==> src/rtl/hamming_scrub_sched_if.sv <==
// Control/status bundle between the scrub scheduler and its controller.
// The master side drives run/err_in/clear_err; the slave (scheduler) drives status.
interface hamming_scrub_sched_if #(
    parameter int unsigned ERR_W   = 8,
    parameter int unsigned SCRUB_W = 16
);
    logic               run;
    logic               err_in;
    logic               clear_err;
    logic               enable;
    logic               scrub_active;
    logic               scrub_done;
    logic               err_seen;
    logic [ERR_W-1:0]   err_count;
    logic [SCRUB_W-1:0] scrub_count;

    modport master (
        output run, err_in, clear_err,
        input  enable, scrub_active, scrub_done, err_seen, err_count, scrub_count
    );

    modport slave (
        input  run, err_in, clear_err,
        output enable, scrub_active, scrub_done, err_seen, err_count, scrub_count
    );
endinterface

==> src/rtl/hamming_scrub_sched.sv <==
// Enable scheduler for the Hamming-protected counter: PERIOD-cycle bursts, each closed by an
// enable-low scrub window (ENCODE, CHECK, DONE) that counts windows and errored windows.
module hamming_scrub_sched #(
    parameter int unsigned PERIOD       = 16,
    parameter int unsigned CHECK_CYCLES = 3,
    parameter int unsigned ERR_W        = 8,
    parameter int unsigned SCRUB_W      = 16
) (
    input logic                   clk,
    input logic                   rst,
    hamming_scrub_sched_if.slave  bus
);
    localparam int unsigned BW = (PERIOD > 1) ? $clog2(PERIOD) : 1;
    localparam int unsigned CW = $clog2(CHECK_CYCLES);

    localparam logic [BW-1:0]    BurstLast = BW'(PERIOD - 1);
    localparam logic [CW-1:0]    ChkLast   = CW'(CHECK_CYCLES - 1);
    localparam logic [ERR_W-1:0] ErrMax    = '1;

    typedef enum logic [2:0] {StIdle, StCount, StEncode, StCheck, StDone} state_e;

    state_e             state_q, state_d;
    logic [BW-1:0]      burst_q, burst_d;
    logic [CW-1:0]      chk_q, chk_d;
    logic               win_err_q, win_err_d;
    logic               err_seen_q, err_seen_d;
    logic [ERR_W-1:0]   err_count_q, err_count_d;
    logic [SCRUB_W-1:0] scrub_count_q, scrub_count_d;
    logic               enable_q, enable_d;
    logic               active_q, active_d;
    logic               done_q, done_d;
    logic               done_err;

    always_comb begin
        state_d       = state_q;
        burst_d       = burst_q;
        chk_d         = chk_q;
        win_err_d     = win_err_q;
        scrub_count_d = scrub_count_q;

        unique case (state_q)
            StIdle: begin
                if (bus.run) begin
                    state_d = StCount;
                    burst_d = '0;
                end
            end
            StCount: begin
                burst_d = burst_q + 1'b1;
                if (burst_q == BurstLast || !bus.run) state_d = StEncode;
            end
            StEncode: begin
                state_d   = StCheck;
                chk_d     = '0;
                win_err_d = 1'b0;
            end
            StCheck: begin
                // run is deliberately not sampled here; the window always completes.
                win_err_d = win_err_q | bus.err_in;
                chk_d     = chk_q + 1'b1;
                if (chk_q == ChkLast) state_d = StDone;
            end
            StDone: begin
                scrub_count_d = scrub_count_q + 1'b1;
                burst_d       = '0;
                state_d       = bus.run ? StCount : StIdle;
            end
            default: state_d = StIdle;
        endcase
    end

    // An errored DONE coinciding with clear_err survives the clear as a single count.
    always_comb begin
        err_count_d = err_count_q;
        err_seen_d  = err_seen_q;
        done_err    = (state_q == StDone) && win_err_q;
        if (bus.clear_err) begin
            err_count_d = ERR_W'(done_err);
            err_seen_d  = done_err;
        end else if (done_err) begin
            err_seen_d = 1'b1;
            if (err_count_q != ErrMax) err_count_d = err_count_q + 1'b1;
        end
    end

    always_comb begin
        enable_d = (state_d == StCount);
        active_d = (state_d == StEncode) || (state_d == StCheck) || (state_d == StDone);
        done_d   = (state_d == StDone);
    end

    always_ff @(posedge clk or posedge rst) begin
        if (rst) begin
            state_q       <= StIdle;
            burst_q       <= '0;
            chk_q         <= '0;
            win_err_q     <= 1'b0;
            err_seen_q    <= 1'b0;
            err_count_q   <= '0;
            scrub_count_q <= '0;
            enable_q      <= 1'b0;
            active_q      <= 1'b0;
            done_q        <= 1'b0;
        end else begin
            state_q       <= state_d;
            burst_q       <= burst_d;
            chk_q         <= chk_d;
            win_err_q     <= win_err_d;
            err_seen_q    <= err_seen_d;
            err_count_q   <= err_count_d;
            scrub_count_q <= scrub_count_d;
            enable_q      <= enable_d;
            active_q      <= active_d;
            done_q        <= done_d;
        end
    end

    assign bus.enable       = enable_q;
    assign bus.scrub_active = active_q;
    assign bus.scrub_done   = done_q;
    assign bus.err_seen     = err_seen_q;
    assign bus.err_count    = err_count_q;
    assign bus.scrub_count  = scrub_count_q;
endmodule

==> src/flat_wrapper.sv <==
// flat-port wrapper written by rule: the top's interface ports become plain ports
module hamming_scrub_sched_flat 
#(
    parameter int unsigned PERIOD       = 16,
    parameter int unsigned CHECK_CYCLES = 3,
    parameter int unsigned ERR_W        = 8,
    parameter int unsigned SCRUB_W      = 16
)
  (clk, rst, bus_run, bus_err_in, bus_clear_err, bus_enable, bus_scrub_active, bus_scrub_done, bus_err_seen, bus_err_count, bus_scrub_count);
  hamming_scrub_sched_if #(.ERR_W(ERR_W), .SCRUB_W(SCRUB_W)) bus_i ();
  input logic clk;
  input logic rst;
  input wire logic [$bits(bus_i.run)-1:0] bus_run;
  input wire logic [$bits(bus_i.err_in)-1:0] bus_err_in;
  input wire logic [$bits(bus_i.clear_err)-1:0] bus_clear_err;
  output wire logic [$bits(bus_i.enable)-1:0] bus_enable;
  output wire logic [$bits(bus_i.scrub_active)-1:0] bus_scrub_active;
  output wire logic [$bits(bus_i.scrub_done)-1:0] bus_scrub_done;
  output wire logic [$bits(bus_i.err_seen)-1:0] bus_err_seen;
  output wire logic [$bits(bus_i.err_count)-1:0] bus_err_count;
  output wire logic [$bits(bus_i.scrub_count)-1:0] bus_scrub_count;
  assign bus_i.run = bus_run;
  assign bus_i.err_in = bus_err_in;
  assign bus_i.clear_err = bus_clear_err;
  assign bus_enable = bus_i.enable;
  assign bus_scrub_active = bus_i.scrub_active;
  assign bus_scrub_done = bus_i.scrub_done;
  assign bus_err_seen = bus_i.err_seen;
  assign bus_err_count = bus_i.err_count;
  assign bus_scrub_count = bus_i.scrub_count;
  hamming_scrub_sched #(.PERIOD(PERIOD), .CHECK_CYCLES(CHECK_CYCLES), .ERR_W(ERR_W), .SCRUB_W(SCRUB_W)) u_core (.clk(clk), .rst(rst), .bus(bus_i));
endmodule
==> config.mk <==
export PLATFORM = asap7
export DESIGN_NAME = hamming_scrub_sched_flat
export DESIGN_NICKNAME = d
export VERILOG_FILES = /design/src/rtl/hamming_scrub_sched_if.sv /design/src/rtl/hamming_scrub_sched.sv /design/src/flat_wrapper.sv
export SDC_FILE = /design/constraint.sdc
export NUM_CORES = 1
export LEC_CHECK = 0
export BUFFER_PORTS_ARGS = -buffer_cell BUFx2_ASAP7_75t_R
export CAP_MARGIN = 20
export CORE_AREA = 1 1 12.9 7.2
export CORNER = WC
export DETAILED_ROUTE_END_ITERATION = 16
export DIE_AREA = 0 0 13.9 8.2
export MAX_ROUTING_LAYER = M5
export RECOVER_POWER = 50
export SETUP_SLACK_MARGIN = 15.0
export SLEW_MARGIN = 20
export SYNTH_ARGS = -nofsm -noshare
export SYNTH_HDL_FRONTEND = slang
export SYNTH_SLANG_ARGS = --single-unit
==> constraint.sdc <==
# times in ps, capacitances in fF
create_clock -name clk -period 660 [get_ports clk]
set_input_delay 198 -clock clk [delete_from_list [all_inputs] [get_ports clk]]
set_output_delay 198 -clock clk [all_outputs]
set_load 2 [all_outputs]
# After elaboration in Yosys (flattened, before gate mapping)
# Index checks and enable logic that the tools add are counted.
[word_totals]
reg_bits = 38
input_bits = 5
output_inout_bits = 28
wordCells = 53
[op_classes]
addsub = 4
n_eq_ne = 12
n_mux = 14
bitwise_logic = 1
reduce_logical = 12
[op_table]
columns = ["operator", "n"]
rows = [
  ["$mux W8", 3],
  ["$add A16 B1 Y16 const B", 1],
  ["$pmux W3 S5", 1],
  ["$eq A3 B2 Y1 const B", 4],
  ["$pmux W4 S3", 1],
  ["$mux W3", 3],
  ["$add A8 B1 Y8 const B", 1],
  ["$ne A8 B8 Y1 const B", 1],
  ["$eq A3 B1 Y1 const B", 2],
  ["$eq A3 B3 Y1 const B", 2],
  ["$reduce_bool A2 Y1", 3],
  ["$add A4 B1 Y4 const B", 1],
  ["$eq A4 B4 Y1 const B", 1],
  ["$mux W4", 1],
  ["$pmux W2 S2", 1],
  ["$reduce_and A2 Y1", 2],
  ["$logic_not A3 Y1", 1],
  ["$logic_or A1 B1 Y1", 3],
  ["$mux W1", 3],
  ["$reduce_bool A3 Y1", 1],
  ["$add A2 B1 Y2 const B", 1],
  ["$eq A2 B2 Y1 const B", 1],
  ["$ne A2 B2 Y1 const B", 1],
  ["$pmux W1 S2", 1],
  ["3 further kinds", 3],
]

# Longest topological paths before layout
[depth]
ltp_word = 7
mapped_depth = 6
mapped_depth_nobuf = 4

# Worst setup path before layout
# Ideal clock, no wire load.
[synth_timing]
path_type = "register -> register"
startpoint = "register u_core.err_count_q[0] (netlist: u_core.bus.err_count[0])"
endpoint = "register u_core.err_count_q[6] (netlist: u_core.bus.err_count[6])"
setup_ps = 11.2
arrival_time_ps = 394.1
required_time_ps = 648.8
setup_slack_ps = 254.8
path_stages_with_launch = 6
path_buffers = 1
synth_period_minus_slack_ps = 405.2
path_cell_list = "DFFASRHQNx1 OR4x1 OR3x1 OR3x1 OA211x2 BUFx2"
[synth_via]
elab_chain_len = 4
elab_cells_between_ends = 7
classes_between = "add/sub (1); eq/ne (1); mux (3); reduce/logical (2)"
[synth_lines]
columns = ["item", "line", "rtl"]
rows = [
  ["start: declaration", "hamming_scrub_sched.sv:27", "logic [ERR_W-1:0] err_count_q, err_count_d;"],
  ["start signal: assignment", "hamming_scrub_sched.sv:110", "err_count_q <= err_count_d;"],
  ["$add A8 B1 Y8", "hamming_scrub_sched.sv:82", "if (err_count_q != ErrMax) err_count_d = err_count_q + 1'b1;"],
  ["$mux W8", "hamming_scrub_sched.sv:82", ""],
  ["$mux W8", "hamming_scrub_sched.sv:80", "end else if (done_err) begin"],
  ["$mux W8", "hamming_scrub_sched.sv:77", "if (bus.clear_err) begin"],
]
# Several ways; a longest one is shown, not always the timed one. The select of a mux whose other input is x is not followed.
# A chain may end at the register's enable or synchronous reset.

# Worst setup path after layout
[layout_timing]
startpoint = "register u_core.done_q (netlist: u_core.bus.scrub_done)"
endpoint = "output bus_scrub_done"
[layout_lines]
columns = ["item", "line", "rtl"]
rows = [
  ["start: declaration", "hamming_scrub_sched.sv:31", "logic done_q, done_d;"],
  ["start signal: assignment", "hamming_scrub_sched.sv:114", "done_q <= done_d;"],
  ["end: declaration", "flat_wrapper.sv:18", "output wire logic [$bits(bus_i.scrub_done)-1:0] bus_scrub_done;"],
]
# No word-level cell between the ends.

==> impl_metrics.toml <==
[run_status]
outcome = "finished with violations"
violations = "slew limit"

[die]
io_pins = 33
start_util_pct = 39.4
row_count = 22
coreArea_um2 = 70.2
die_h_um = 8.20
dieArea_um2 = 114
die_x_um = 13.9

[cts]
cts_tree = "done"
cts_hold_buf = 0
cts_setup_buffers = 0
cts_inserted_buffers = 5
cts_resized = 0
htreeDepth = 2
clock_latency_ps = 78
cts_buffer_depth = 2
root_buffer = "BUFx4"
clock-sinks = 37
clk_pin_slew_ps = 31

[route]
vias = 1891
wl_m2_um = 217
wl_per_cell_um = 1.58
wl_um = 479
via_per_inst = 6.22
wl_m4_um = 46
dr.pass1.iters = 4
drt_first_iter_violations = 46
wl_m3_um = 197
drc = 0
antenna_left = 0

[power_and_ir_drop]
clkPwrFrac_pct = 21.6
swShare_pct = 38.2
power.leakage_nw = 344
seqPwrFrac_pct = 44.9
ir_worst_vdd_mv = 1.89
combinationalPowerShare_pct = 33.5
p_int_mw = 0.0857
powerDensity_mw_per_mm2 = 4210
p_switching_mw = 0.0531

[synthesis]
synth_area_leaders = "DFFASRHQNx1, INVx1, XNOR2x2"
ys_ff_latch = 37
avgSynthCellArea_um2 = 0.145
syn_inst = 191
async_reset_ff_share_pct = 100
yosysTopAreaCell = "DFFASRHQNx1"
synth_commonest_cells = "INVx1, DFFASRHQNx1, AO21x1, OR3x1"
yosysWarnings = 1
yosysMostFrequentCell = "INVx1"
synth-seq-area-share_pct = 50.7
synth_top_cell_area_share_pct = 50.7
yosysUniqueCellTypes = 27
synth_flop_cell = "DFFASRHQNx1"
syn_area_um2 = 27.7

[run]
max_cap_viol_count = 0

[cells_and_area]
multi_input_area_um2 = 11.2
n_fill_cell = 397
fin_cells = 304
regArea_um2 = 14.0
fin_area_um2 = 33.0
fin_nets = 264
drive_above_1_share_pct = 27.7
n_antenna_cell = 0
syn_to_final_growth_pct = 19.3
final_util_pct = 47.0

[global_route]
grt_max_degree = 30
first_global_vias = 1699
grt_usage_pct = 7.12
grt_pass1_wl_um = 795
grt-ovfl-total = 0

[sta]
setup_viol = 0
finalHoldViolCount = 0
worst_slew_pin_slew_ps = 385
hold_ws_ps = 88.9
slew_viol_final = 30
finClkSkew_ps = 4.12
fin_crit_ps = 550
fmax_mhz = 1820
slew_headroom_pct = -20.4
rsz0062_at_grt = "false"
timing.setup.tns_ps = 0
period_share_pct = 83.3

[setup_path]
cp_cell_sequence = "INVx1 > BUFx2"
endpoint_kind = "primary output"
critical_path_arrival_ps = 352
critPathLaunch = "u_core.bus.scrub_done"
worstSetupPathType = "reg2out"
r2r_cells = 4
worst_ep_required_time_ps = 462
worstPathMaxFanout = 16
cp_slowest_cell = "DFFASRHQNx1"
reg2reg_from = "u_core.state_q[0]"
setup.worst_path.start_class = "register"
max_stage_delay_ps = 161

[placed_design]
placed_area_um2 = 32.4
placement.io_buffers = 32
post-place-cells = 296
gp_congestion = 0.531
dp.final_hpwl_um = 362

[hold_path]
hp-start = "u_core.bus.err_count[7]"
hold_class = "reg2reg"
worstHoldPathCells = 1
-- cell families (layout without fill, tap and decap cells) --
logic type	count (synthesis)	count (layout)	synth area share, %
other cells	1	37	0.158
buf+inv	47	80	8.32
compound gates	36	36	13.9
flops	37	37	50.7
xor+xnor	12	12	7.06
simple gates	58	58	19.9
-- worst max-delay path: cells and delay by family (launching register included) --
family	cells	cell delay, ps
DFF	1	161
buffers and inverters	2	112
-- worst paths after layout --
| path | endpoint | slack (ps) |
|---|---|---|
| min in group asynchronous | u_core.bus.scrub_count[15] | 222 |
| hold / removal | u_core.bus.err_count[7] | 89 |
| setup / recovery | bus_scrub_done | 110 |
| hold reg to reg | u_core.bus.err_count[7] | 89 |
| max in group asynchronous | u_core.bus.scrub_count[0] | 261 |
| setup reg to reg | u_core.bus.scrub_count[8] | 212 |
-- metal layers --
metal	share of wire, %	track usage, %
M7	0	-
M6	0	-
M5	3.8	2.00
M4	9.6	2.38
M3	41	8.48
M2	45	14.3
-- state kept, by name, summed over array words and instances (netlist names) --
signal / count
u_core.bus.err_count: 8
u_core.win_err_q: 1
u_core.bus.scrub_count: 16
u_core.bus.err_seen: 1
u_core.bus.scrub_active: 1
u_core.burst_q: 4
u_core.state_q: 2
u_core.bus.enable: 1
u_core.bus.scrub_done: 1
u_core.chk_q: 2
-- final cells by class --
cell class	instances	area share (%)
Sequential cell	37	42.5
Multi-Input combinational cell	106	34.1
Timing Repair Buffer	33	7.29
Inverter	39	5.17
Tie cell	37	4.90
Tap cell	44	3.89
Clock buffer	8	2.21
-- placed cells by master (no fill, tap or decap), types with 7 or more instances in the layout --
master,n
INVx1,39
DFFASRHQNx1,37
TIEHIx1,37
BUFx2,36
OR3x1,12
AO21x1,12
OR4x1,11
OAI21x1,11
XNOR2x2,10
NOR2x1,7
-- through the flow --
stage	worst slack [ps]	total power [mW]
detailed placement	199	0.111
finish	110	0.139
CTS	106	0.141
global placement	203	0.111
global route	90.9	0.146
floorplan	255	0.105
-- power groups by stage --
| stage | clock network [mW] | registers, mW | logic [mW] |
|---|---|---|---|
| floorplan | 0 | 0.0578 | 0.0469 |
| global placement | 0 | 0.0640 | 0.0467 |
| detailed placement | 0 | 0.0641 | 0.0471 |
| CTS | 0.0310 | 0.0631 | 0.0473 |
| global route | 0.0329 | 0.0635 | 0.0495 |
| finish | 0.0300 | 0.0625 | 0.0465 |
Note: power is estimated with default switching activity, not from simulation.
